==> src/rtl/off_on_decoder_pkg.sv <==
// Shared off/on code-bus definitions: state encodings, bus bit indices.
// The encoder side imports the same package.
package off_on_decoder_pkg;

  typedef enum logic [1:0] {
    ST_IDLE = 2'd0,
    ST_OFF  = 2'd1,
    ST_ON   = 2'd2,
    ST_GAP  = 2'd3
  } state_t;

  localparam int CODE_START = 0;
  localparam int CODE_MARK  = 1;

  function automatic logic [7:0] sat_inc(input logic [7:0] v);
    return (v == 8'hFF) ? v : v + 8'd1;
  endfunction

endpackage

==> src/rtl/off_on_timer.sv <==
// Loadable up-counter with terminal-count flag.
// Used as the OFF timeout timer and the ON hold / dead-time timer.
module off_on_timer #(
  parameter int W = 16
) (
  input  logic         clk_sys,
  input  logic         rst_n,
  input  logic         load,
  input  logic         en,
  input  logic [W-1:0] load_val,
  input  logic [W-1:0] term,
  output logic         tc
);

  logic [W-1:0] cnt;

  always_ff @(posedge clk_sys) begin
    if (!rst_n)    cnt <= '0;
    else if (load) cnt <= load_val;
    else if (en)   cnt <= cnt + W'(1);
  end

  assign tc = (cnt == term);

endmodule

==> src/rtl/off_on_decoder.sv <==
// Off/on code-bus decoder driving complementary switch enables.
// Define OFF_ON_DEAD_TIME_EN to insert a break-before-make GAP state.
module off_on_decoder
  import off_on_decoder_pkg::*;
#(
  parameter logic [15:0] ON_HOLD   = 16'd40,
  parameter logic [7:0]  N_CYCLES  = 8'd8,
  parameter logic [15:0] TIMEOUT   = 16'd2000,
  parameter logic [3:0]  DEAD_TIME = 4'd3
) (
  input  logic       clk_sys,
  input  logic       rst_n,
  input  logic [1:0] i,
  output logic       off_sw,
  output logic       on_sw,
  output logic [7:0] cycle_cnt,
  output logic       done,
  output logic       err
);

  logic [1:0] i_q;
  logic       start_q_d;
  state_t     state, state_n;

  // Bus regs keep sampling through reset so a start level
  // held across reset is not mistaken for a fresh edge.
  always_ff @(posedge clk_sys) begin
    i_q       <= i;
    start_q_d <= i_q[CODE_START];
  end

  logic start, mark, start_rise;
  assign start      = i_q[CODE_START];
  assign mark       = i_q[CODE_MARK];
  assign start_rise = start & ~start_q_d;

  logic        to_tc, hold_tc;
  logic        to_load, hold_load, hold_en;
  logic [15:0] hold_term;

  assign to_load   = (state != ST_OFF) || (state_n != ST_OFF);
  assign hold_load = (state_n != state);
  assign hold_en   = (state == ST_ON) || (state == ST_GAP);
  assign hold_term = (state == ST_GAP) ? {12'd0, DEAD_TIME - 4'd1}
                                       : ON_HOLD - 16'd1;

  off_on_timer #(.W(16)) u_to_tmr (
    .clk_sys  (clk_sys),
    .rst_n    (rst_n),
    .load     (to_load),
    .en       (1'b1),
    .load_val (16'd0),
    .term     (TIMEOUT - 16'd1),
    .tc       (to_tc)
  );

  off_on_timer #(.W(16)) u_hold_tmr (
    .clk_sys  (clk_sys),
    .rst_n    (rst_n),
    .load     (hold_load),
    .en       (hold_en),
    .load_val (16'd0),
    .term     (hold_term),
    .tc       (hold_tc)
  );

  logic       err_set, err_clr, cnt_clr, cnt_inc, done_n;
  logic [7:0] cnt_nxt;

  assign cnt_nxt = sat_inc(cycle_cnt);

  always_comb begin
    state_n = state;
    err_set = 1'b0;
    err_clr = 1'b0;
    cnt_clr = 1'b0;
    cnt_inc = 1'b0;
    done_n  = 1'b0;
    case (state)
      ST_IDLE: begin
        if (start_rise) begin
          state_n = ST_OFF;
          err_clr = 1'b1;
          cnt_clr = 1'b1;
        end
      end
      ST_OFF: begin
        if (!start) begin
          state_n = ST_IDLE;
        end else if (mark) begin
`ifdef OFF_ON_DEAD_TIME_EN
          state_n = ST_GAP;
`else
          state_n = ST_ON;
`endif
        end else if (to_tc) begin
          err_set = 1'b1;
          state_n = ST_IDLE;
        end
      end
      ST_ON: begin
        if (!start) begin
          state_n = ST_IDLE;
        end else begin
          // Overrun marker is flagged and dropped; hold keeps running.
          err_set = mark;
          if (hold_tc) begin
            cnt_inc = 1'b1;
            if (cycle_cnt != 8'hFF && cnt_nxt == N_CYCLES) begin
              done_n  = 1'b1;
              state_n = ST_IDLE;
            end else begin
              state_n = ST_OFF;
            end
          end
        end
      end
`ifdef OFF_ON_DEAD_TIME_EN
      ST_GAP: begin
        if (!start) begin
          state_n = ST_IDLE;
        end else begin
          err_set = mark;
          if (hold_tc) state_n = ST_ON;
        end
      end
`endif
      default: state_n = ST_IDLE;
    endcase
  end

  always_ff @(posedge clk_sys) begin
    if (!rst_n) begin
      state     <= ST_IDLE;
      off_sw    <= 1'b0;
      on_sw     <= 1'b0;
      cycle_cnt <= 8'd0;
      done      <= 1'b0;
      err       <= 1'b0;
    end else begin
      state  <= state_n;
      off_sw <= (state_n == ST_OFF);
      on_sw  <= (state_n == ST_ON);
      done   <= done_n;
      if (cnt_clr)      cycle_cnt <= 8'd0;
      else if (cnt_inc) cycle_cnt <= cnt_nxt;
      if (err_clr)      err <= 1'b0;
      else if (err_set) err <= 1'b1;
    end
  end

endmodule

==> config.mk <==
export PLATFORM = ihp-sg13g2
export DESIGN_NAME = off_on_decoder
export DESIGN_NICKNAME = d
export VERILOG_FILES = /design/src/rtl/off_on_decoder_pkg.sv /design/src/rtl/off_on_timer.sv /design/src/rtl/off_on_decoder.sv
export SDC_FILE = /design/constraint.sdc
export NUM_CORES = 1
export LEC_CHECK = 0
export BUFFER_PORTS_ARGS = -buffer_cell sg13g2_buf_2
export CORE_ASPECT_RATIO = 0.5
export CORE_MARGIN = 35
export CORE_UTILIZATION = 25
export CTS_BUF_LIST = sg13g2_buf_16
export CTS_CLUSTER_SIZE = 6
export DETAILED_ROUTE_END_ITERATION = 8
export HOLD_SLACK_MARGIN = 0.06
export PLACE_DENSITY = 0.41
export SLEW_MARGIN = 20
export SYNTH_ARGS = -nofsm -noshare
export SYNTH_HDL_FRONTEND = slang
export SYNTH_SLANG_ARGS = --single-unit
export TNS_END_PERCENT = 10
==> constraint.sdc <==
create_clock -name clk_sys -period 2.3 [get_ports clk_sys]
set_input_delay 0.115 -clock clk_sys [delete_from_list [all_inputs] [get_ports clk_sys]]
set_output_delay 0.115 -clock clk_sys [all_outputs]
set_load 0.005 [all_outputs]
==> results of run 1 <==
## registers in the layout, indices dropped and copies added (netlist names)
signal	cells
start_q_d	1
cycle_cnt	8
err	1
on_sw	1
off_sw	1
i_q	2
u_hold_tmr.cnt	16
done	1
u_to_tmr.cnt	16
## cells in the final DEF (no fill, tap or decap), types with 13 or more instances in the layout
| master | instances |
|---|---|
| tiehi | 47 |
| inv_1 | 13 |
| nand3_1 | 14 |
| nor3_1 | 24 |
| buf_2 | 15 |
| nand2_1 | 15 |
| xnor2_1 | 14 |
| dfrbpq_1 | 47 |
| xor2_1 | 17 |
| nor2_1 | 23 |
## cell type report
cell class	instances	area, sq um	area share, %
sequential	47	2300	43.6
multi-input combinational	174	1920	36.3
clock buffer	9	408	7.73
tie	47	341	6.46
timing repair buffer	27	241	4.57
inverter	12	65.3	1.24
clock inverter	1	5.44	0.103
## where the power goes
part / total, uW / internal (uW) / switching [uW]
Combinational: 40.2 / 10.4 / 29.8
Sequential: 1110 / 1110 / 2.33
Clock: 811 / 569 / 242
## repair_timing
action                     4_1_cts  5_1_grt
setup endpoints to repair        0        0
resized for setup                0        0
hold endpoints to repair         2        0
setup buffers                    0        0
hold buffers                     2        0
## through the flow
step                      std cells  instance area [sq um]  setup WS, ns  power, uW  util, %
after floorplan                 286                   4720          1.15       1150        -
after global placement          305                   4830         0.743       1160     28.5
after detailed placement        305                   4830         0.735       1160     28.5
after CTS                       317                   5280         0.729       1990     31.1
after global routing            317                   5280         0.585       2030     31.1
final                           317                   5280         0.754       1960     31.1
## final timing paths
path	endpoint	slack (ns)	start	depth (start not counted)
max	u_hold_tmr.cnt[14]$_SDFFE_PP0P_	0.75	on_sw$_SDFF_PN0_	7
min	err$_SDFFE_PP0P_	0.17	rst_n	3
max reg2reg	u_hold_tmr.cnt[14]$_SDFFE_PP0P_	0.75	on_sw$_SDFF_PN0_	7
min reg2reg	start_q_d$_DFF_P_	0.24	i_q[0]$_DFF_P_	0
## routing by layer
layer,wire (um),share of wire [%]
Metal2,4230,62
Metal3,2610,38
Metal4,30,0.44
Metal5,0,0
## cells by family (layout without fill, tap and decap cells)
logic type      Yosys count  after routing  synth area share (%)
compound gates           17             17                  4.30
xor+xnor                 31             31                  10.3
buf+inv                  18             49                  3.64
flops                    47             47                  52.5
mux                       1              1                 0.414
other cells               1             47                 0.165
simple gates            125            125                  28.7
## worst max-delay path, stage by stage (launching register included)
cell	delay, ns
dfrbpq_1	0.23
buf_1	0.17
nand2_1	0.09
mux2_1	0.20
nand4_1	0.17
a21oi_2	0.20
buf_1	0.27
nor3_1	0.10
==> flow_summary.ini, run 1 <==
[floorplanning]
rows = 24
die_y_um = 164
core_area_sq_um = 17000
die-area_sq_um = 42100
pin_count = 16
chipWidth_um = 257
start_util_pct = 25.8
taps = 0

[global_route]
antenna_found_initial = 0
grt_use_metal4_pct = 0
grt_first_pass_wirelength_um = 11300
metal2_usage_pct = 6.25
overflow = 0
grt_start_max_net_pins = 9
grt.total_usage_pct = 2.35
busiest_layer = Metal2
use_metal3_pct = 3.45
grt_pass1_vias = 1798

[yosys]
ys_top_cells_by_count = dfrbpq_1 (47), nor3_1 (24), nor2_1 (23)
syn-cell-area_sq_um = 4390
synth_seq_cells = 47
yosysTopAreaCell = dfrbpq_1
synthCells = 240
yosys-top-cells-area = dfrbpq_1 (53%), xor2_1 (5.6%), nor3_1 (5.0%)
avgSynthCellArea_sq_um = 18.3
synth_top_area_share_pct = 52.5
ys.flop_type = dfrbpq_1
seq_area_frac_synth_pct = 52.5
synth.lib_cells_used.distinct = 32
yosysMostFrequentCell = dfrbpq_1
ys_warn_count = 1

[worst_setup_path]
critPathKind = reg -> reg
endpoint_kind = flop
crit_fanout = 8
required_ns = 2.33
crit_arrival_ns = 1.58
worst_setup_path_start_kind = flop

[worst_hold_path]
hold_path_class = in -> reg

[final_layout]
fin_nets = 322
fillCellCount = 1142
area_growth_pct = 20.4
drive_above_1_share_pct = 14.2
n_antenna_cell = 0

[sta]
drv_fanout = 0
finalSetupViolations = 0
hold_viol_final = 0
rsz0062_at_grt = no
worstMarginPinSlew_ns = 0.351
relSlewSlack_pct = 86.0
hold_ws_ns = 0.166
tns_ns = 0
fin_crit_sh_pct = 67.2
finalCriticalPeriod_ns = 1.55
report.final.slew_viol_count = 0
max_freq_mhz = 647
clock_skew_ns = 0.00199

[drt]
finalWirelength_um = 6860
wl_per_cell_um = 21.7
vias = 1742
drt_iter0_markers = 76
route.detailed.vias_per_inst = 5.50
ant_nets = 0
drc = 0
dr.pass1.iters = 4

[power_and_ir_drop]
ir_drop_uv = 3150
p_leak_uw = 0.747
cellPowerDensity_nw_per_um2 = 372

[clock_tree]
cts_buffers = 9
clock_sinks = 47
cts-htree-levels = 3
clockBufferDepth = 2
cts-root-buf = buf_16
clock_latency_ns = 0.16
clk_transition_reported_paths_ns = 0.02
tritoncts = done

[placed_design]
place_hpwl_um = 5250
io_buffers = 15
routabilityCongestion = 0.453

[job]
drv_cap = 0

[outcome]
status = completed
(Power assumes the default switching activity.)
==> inputs of run 2 (changes only) <==
--- a/config.mk
+++ b/config.mk
@@ -13,7 +13,7 @@
 export CTS_CLUSTER_SIZE = 6
 export DETAILED_ROUTE_END_ITERATION = 8
 export HOLD_SLACK_MARGIN = 0.06
-export PLACE_DENSITY = 0.41
+export PLACE_DENSITY = 0.42
 export SLEW_MARGIN = 20
 export SYNTH_ARGS = -nofsm -noshare
 export SYNTH_HDL_FRONTEND = slang
==> constraint.sdc (replaced) <==
create_clock -name clk_sys -period 1.4 [get_ports clk_sys]
set_input_delay 0.07 -clock clk_sys [delete_from_list [all_inputs] [get_ports clk_sys]]
set_output_delay 0.07 -clock clk_sys [all_outputs]
set_load 0.005 [all_outputs]
==> run 2 against run 1 <==
  * Clock power increased by 65%
  * Non-clock buffer count is 12 higher
  * Total power up 65%
  * Design area is 2.1% higher
  * Via count grew 3.2%
  * Sequential share of layout area decreased by 0.91 points
  * Hold slack lost 0.045 ns
  * Final cell count up 3.8%
  * Combinational power increased by 87%
  * Worst setup slack lost 0.65 ns
  * Sequential cell count unchanged
  * Global-route usage is essentially flat
  * Critical path type unchanged
  * Critical endpoint is now cycle_cnt[5]$_SDFFE_PP0P_
==> flow_summary.ini, run 2 (synthesized netlist as in run 1, its figures left out) <==
[outcome]
status = completed

[power_and_ir_drop]
total_power_uw = 3240
p_comb_share_pct = 2.3
p_sw_uw = 457
swShare_pct = 14.1
power_frac_seq_pct = 56.4
p_leak_uw = 0.746
cellPowerDensity_nw_per_um2 = 601
p_int_uw = 2780
ir_drop_uv = 12900
clkPwrFrac_pct = 41.3

[global_route]
grt_pass1_vias = 1839
grt_first_pass_wirelength_um = 11300
overflow = 0
grt.total_usage_pct = 2.37
grt_start_max_net_pins = 9
antenna_found_initial = 0

[drt]
drt_iter0_markers = 78
topRoutingLayerUsed = Metal4
wl_per_cell_um = 21.4
vias = 1798
ant_nets = 0
dr_wl_metal4_um = 93
drt-metal2-wl_um = 4390
route.detailed.vias_per_inst = 5.47
finalWirelength_um = 7040
dr.pass1.iters = 4
route.metal3.wl_um = 2560
drc = 0

[clock_tree]
clockBufferDepth = 2
cts-htree-levels = 3
clock_latency_ns = 0.16
tritoncts = done
cts_buffers = 9
cts-root-buf = buf_16
clock_sinks = 47
clk_transition_reported_paths_ns = 0.02

[sta]
finalSetupViolations = 0
drv_fanout = 0
rsz0062_at_grt = no
relSlewSlack_pct = 88.5
hold_ws_ns = 0.122
clock_skew_ns = 0.00205
worstMarginPinSlew_ns = 0.288
report.final.slew_viol_count = 0
hold_viol_final = 0
fin_crit_sh_pct = 92.8
tns_ns = 0
finalCriticalPeriod_ns = 1.30
max_freq_mhz = 770

[worst_setup_path]
r2r-end = cycle_cnt[5]$_SDFFE_PP0P_
crit_fanout = 8
endpoint_kind = flop
reg2reg_from = u_hold_tmr.cnt[11]$_SDFFE_PP0P_
critPathLaunch = u_hold_tmr.cnt[11]$_SDFFE_PP0P_
required_ns = 1.42
crit_arrival_ns = 1.32
r2r_slack_ns = 0.10
critPathKind = reg -> reg
worst_setup_path_start_kind = flop
endpoint = cycle_cnt[5]$_SDFFE_PP0P_
worstRegToRegCells = 5

[floorplanning]
die_y_um = 164
core_area_sq_um = 17000
rows = 24
chipWidth_um = 257
pin_count = 16
taps = 0
start_util_pct = 25.8
die-area_sq_um = 42100

[final_layout]
design_area_sq_um = 5390
reg_top3 = u_hold_tmr.cnt (16), u_to_tmr.cnt (16), cycle_cnt (8)
fin_cells = 329
n_antenna_cell = 0
fillCellCount = 1117
area_growth_pct = 23.0
drive_above_1_share_pct = 14.9
final_cell_mix = dfrbpq_1 (47), tiehi (47), nor3_1 (24), nor2_1 (23), buf_1 (19)
fin_nets = 334

[worst_hold_path]
min_from = rst_n
hold_path_class = in -> reg

[placed_design]
place_inst = 313
place_hpwl_um = 5450
place_area_sq_um = 4920
io_buffers = 15
routabilityCongestion = 0.453

[job]
drv_cap = 0
run 2: changes by cell type in the layout (fill, tap and decap cells not counted):
cell    delta
buf_1      +9
and3_1     -1
and3_2     +1
buf_4      +1
buf_8      +1
buf_2      +1
run 2: worst min path at each step:
stage | cells past startpoint | end
final | 3 | err$_SDFFE_PP0P_
after global routing | 3 | err$_SDFFE_PP0P_
after CTS | 3 | err$_SDFFE_PP0P_
after detailed placement | 1 | i_q[0]$_DFF_P_
after global placement | 1 | i_q[0]$_DFF_P_
after floorplan | 0 | i_q[0]$_DFF_P_
run 2: timing repair:
item                       4_1_cts  5_1_grt
hold endpoints to repair         2        0
setup endpoints to repair        0       14
hold buffers                     2        0
gates resized for setup          0        1
setup buffers                    0        4
run 2: area by class of cell:
cell class / count / area (sq um) / share of cell area, %
sequential: 47 / 2300 / 42.7
inverter: 12 / 65.3 / 1.21
clock inverter: 1 / 5.44 / 0.101
timing repair buffer: 39 / 354 / 6.56
clock buffer: 9 / 408 / 7.57
tie: 47 / 341 / 6.33
multi-input combinational: 174 / 1920 / 35.5
run 2: power groups by stage:
| stage | Sequential, uW | Combinational (uW) | Clock, uW |
|---|---|---|---|
| floorplan | 1840 | 48.5 | 0 |
| global route | 1830 | 84.7 | 1430 |
| CTS | 1830 | 71.7 | 1370 |
| global placement | 1840 | 68.1 | 0 |
| finish | 1830 | 75.3 | 1340 |
| detailed placement | 1840 | 68.1 | 0 |
run 2: routing by layer:
| metal | vias to the layer above | global-route usage, % |
|---|---|---|
| Metal1 | 1014 | - |
| Metal2 | 753 | 6.17 |
| Metal3 | 31 | 3.59 |
| Metal4 | 0 | 0 |
| Metal5 | - | 0 |
run 2: per-stage QoR:
step	setup slack [ns]	util, %
floorplan	0.251	-
global placement	0.0538	29.0
detailed placement	0.0517	29.0
CTS	0.0348	31.6
global route	0.00942	31.8
finish	0.101	31.8
run 2: worst max-delay path, cell delays in order (launching register included):
cell and delay [ns]:
dfrbpq_1 0.21, nor4_2 0.16, and4_2 0.25, and3_2 0.21, nand4_1 0.16, a221oi_1 0.17
==> inputs of run 3 (changes only) <==
--- a/config.mk
+++ b/config.mk
@@ -5,15 +5,15 @@
 export SDC_FILE = /design/constraint.sdc
 export NUM_CORES = 1
 export LEC_CHECK = 0
+export ABC_AREA = 1
 export BUFFER_PORTS_ARGS = -buffer_cell sg13g2_buf_2
 export CORE_ASPECT_RATIO = 0.5
-export CORE_MARGIN = 35
 export CORE_UTILIZATION = 25
 export CTS_BUF_LIST = sg13g2_buf_16
 export CTS_CLUSTER_SIZE = 6
 export DETAILED_ROUTE_END_ITERATION = 8
 export HOLD_SLACK_MARGIN = 0.06
-export PLACE_DENSITY = 0.42
+export PLACE_DENSITY = 0.43
 export SLEW_MARGIN = 20
 export SYNTH_ARGS = -nofsm -noshare
 export SYNTH_HDL_FRONTEND = slang
==> run 3 against run 2 <==
  * Via count up 8.2%
  * Sequential share of layout area down 1.1 points
  * Design area up 2.9%
  * Area after synthesis down 5.1%
  * Critical path type unchanged
  * Critical endpoint is now u_hold_tmr.cnt[15]$_SDFFE_PP0P_
  * Largest cell class unchanged
==> flow_summary.ini, run 3 <==
[final_layout]
drive_above_1_share_pct = 18.2
reg_top3 = u_hold_tmr.cnt (16), u_to_tmr.cnt (16), cycle_cnt (8)
area_growth_pct = 33.3
final_core_util_pct = 35.1
fin_nets = 390
final_cell_mix = tiehi (47), dfrbpq_1 (42), nor2_1 (39), inv_1 (39), buf_1 (36)
final_common_cell = tiehi
n_antenna_cell = 0

[global_route]
antenna_found_initial = 0
grt_start_max_net_pins = 9
grt_first_pass_wirelength_um = 11000
grt.total_usage_pct = 3.57
overflow = 0
grt_pass1_vias = 1919

[drt]
vias = 1946
drc = 0
finalWirelength_um = 6820
drt_iter0_markers = 81
wl_per_cell_um = 17.7
route.detailed.vias_per_inst = 5.05
ant_nets = 0
dr.pass1.iters = 4

[sta]
hold_ws_ns = 0.112
worstMarginPinSlew_ns = 0.256
clock_skew_ns = 0.00116
max_freq_mhz = 724
fin_ws_ns = 0.0190
relSlewSlack_pct = 89.8
finalSetupViolations = 0
finalCriticalPeriod_ns = 1.38
report.final.slew_viol_count = 0
hold_viol_final = 0
fin_crit_sh_pct = 98.6
drv_fanout = 0
rsz0062_at_grt = yes

[placed_design]
dpl_worst_slack_ns = -0.105
io_buffers = 15
place_hpwl_um = 5230
routabilityCongestion = 0.436

[floorplanning]
pin_count = 16
taps = 0
die_y_um = 126
die-area_sq_um = 27500
start_util_pct = 26.3
chipWidth_um = 217
rows = 23
core_area_sq_um = 15800

[clock_tree]
cts_buffers = 9
clk_transition_reported_paths_ns = 0.02
clock_sinks = 47
clock_latency_ns = 0.16
cts-root-buf = buf_16
tritoncts = done
clockBufferDepth = 2
cts-htree-levels = 3

[power_and_ir_drop]
p_comb_share_pct = 2.2
swShare_pct = 14.0
p_leak_uw = 0.662
power_frac_seq_pct = 56.4
ir_drop_uv = 3460
p_int_uw = 2790
cellPowerDensity_nw_per_um2 = 584
p_sw_uw = 453
clkPwrFrac_pct = 41.4

[yosys]
yosysMostFrequentCell = dfrbpq_1
yosysTopAreaCell = dfrbpq_1
ys.flop_type = dfrbpq_1
synth_top_area_share_pct = 55.3
synthCells = 269
avgSynthCellArea_sq_um = 15.5
synth_seq_cells = 47
syn-cell-area_sq_um = 4160
ys_top_cells_by_count = dfrbpq_1 (47), inv_1 (42), nor2_1 (40)
yosys-top-cells-area = dfrbpq_1 (55%), nor3_1 (7.4%), nor2_1 (7.0%)
synth.lib_cells_used.distinct = 25
ys_warn_count = 1
seq_area_frac_synth_pct = 55.3

[outcome]
status = completed

[worst_setup_path]
crit_fanout = 5
r2r_slack_ns = 0.02
required_ns = 1.45
endpoint_kind = flop
crit_arrival_ns = 1.43
worst_setup_path_start_kind = flop
critPathKind = reg -> reg

[worst_hold_path]
hold_path_class = in -> reg

[job]
drv_cap = 0
## run 3: layout make-up
| type | instances | area [sq um] |
|---|---|---|
| Inverter | 42 | 236 |
| Multi-Input combinational cell | 177 | 1710 |
| Clock buffer | 9 | 408 |
| Fill cell | 1041 | 10300 |
| Tie cell | 47 | 341 |
| Sequential cell | 47 | 2310 |
| Clock inverter | 1 | 5.44 |
| Timing Repair Buffer | 62 | 541 |
## run 3: metrics by stage
stage | setup TNS, ns | total power, uW | cell area, sq um | instances
floorplan | -0.00232 | 1870 | 4500 | 315
global placement | -0.390 | 1890 | 4880 | 364
detailed placement | -0.998 | 1890 | 4880 | 364
CTS | 0 | 3260 | 5380 | 378
global route | -0.897 | 3340 | 5550 | 385
finish | 0 | 3240 | 5550 | 385
## run 3: worst paths after layout
kind               startpoint                         endpoint  cells after the start
min reg2reg    i_q[0]$_DFF_P_                start_q_d$_DFF_P_                      0
max reg2reg  on_sw$_SDFF_PN0_  u_hold_tmr.cnt[15]$_SDFFE_PP0P_                     10
min                     rst_n                off_sw$_SDFF_PN0_                      3
max          on_sw$_SDFF_PN0_  u_hold_tmr.cnt[15]$_SDFFE_PP0P_                     10
## run 3: cells by family (layout without fill, tap and decap cells)
kind of cell,count (synthesis),after routing,synth area share (%)
other,1,47,0.174
buffers and inverters,44,114,5.88
flip-flops,47,47,55.3
AND/OR/NAND/NOR,149,149,31.7
XOR/XNOR,5,5,1.74
AO/OA/AOI/OAI,23,23,5.14
## run 3: power by group through the flow
stage	sequential, uW	clock, uW	combinational, uW
2_1_floorplan	1840	0	33.7
3_3_place_gp	1840	0	51.1
3_5_place_dp	1840	0	51.1
4_1_cts	1830	1380	58.2
5_1_grt	1830	1430	79.7
6_report	1830	1340	70.8
## run 3: what timing repair did
item | in CTS | in global routing
gates resized for setup | 7 | 28
hold buffers | 2 | 0
setup buffers | 2 | 7
pin swaps | 2 | 9
setup endpoints to repair | 16 | 36
endpoints found under the hold margin | 2 | 0
## run 3: metal layers
layer   global-route usage (%)  wire length [um]
Metal2                    9.42              4130
Metal5                       0                 0
Metal4                       0                23
Metal3                    5.39              2670
## run 3: critical path, stage by stage, from the launching register on
cell	delay, ns
dfrbpq_2	0.19
nand2_2	0.06
nor3_2	0.08
nand4_1	0.10
buf_2	0.10
nor3_2	0.11
nand4_1	0.17
nor3_2	0.21
nand2_2	0.10
nand2_1	0.04
nor2b_2	0.09
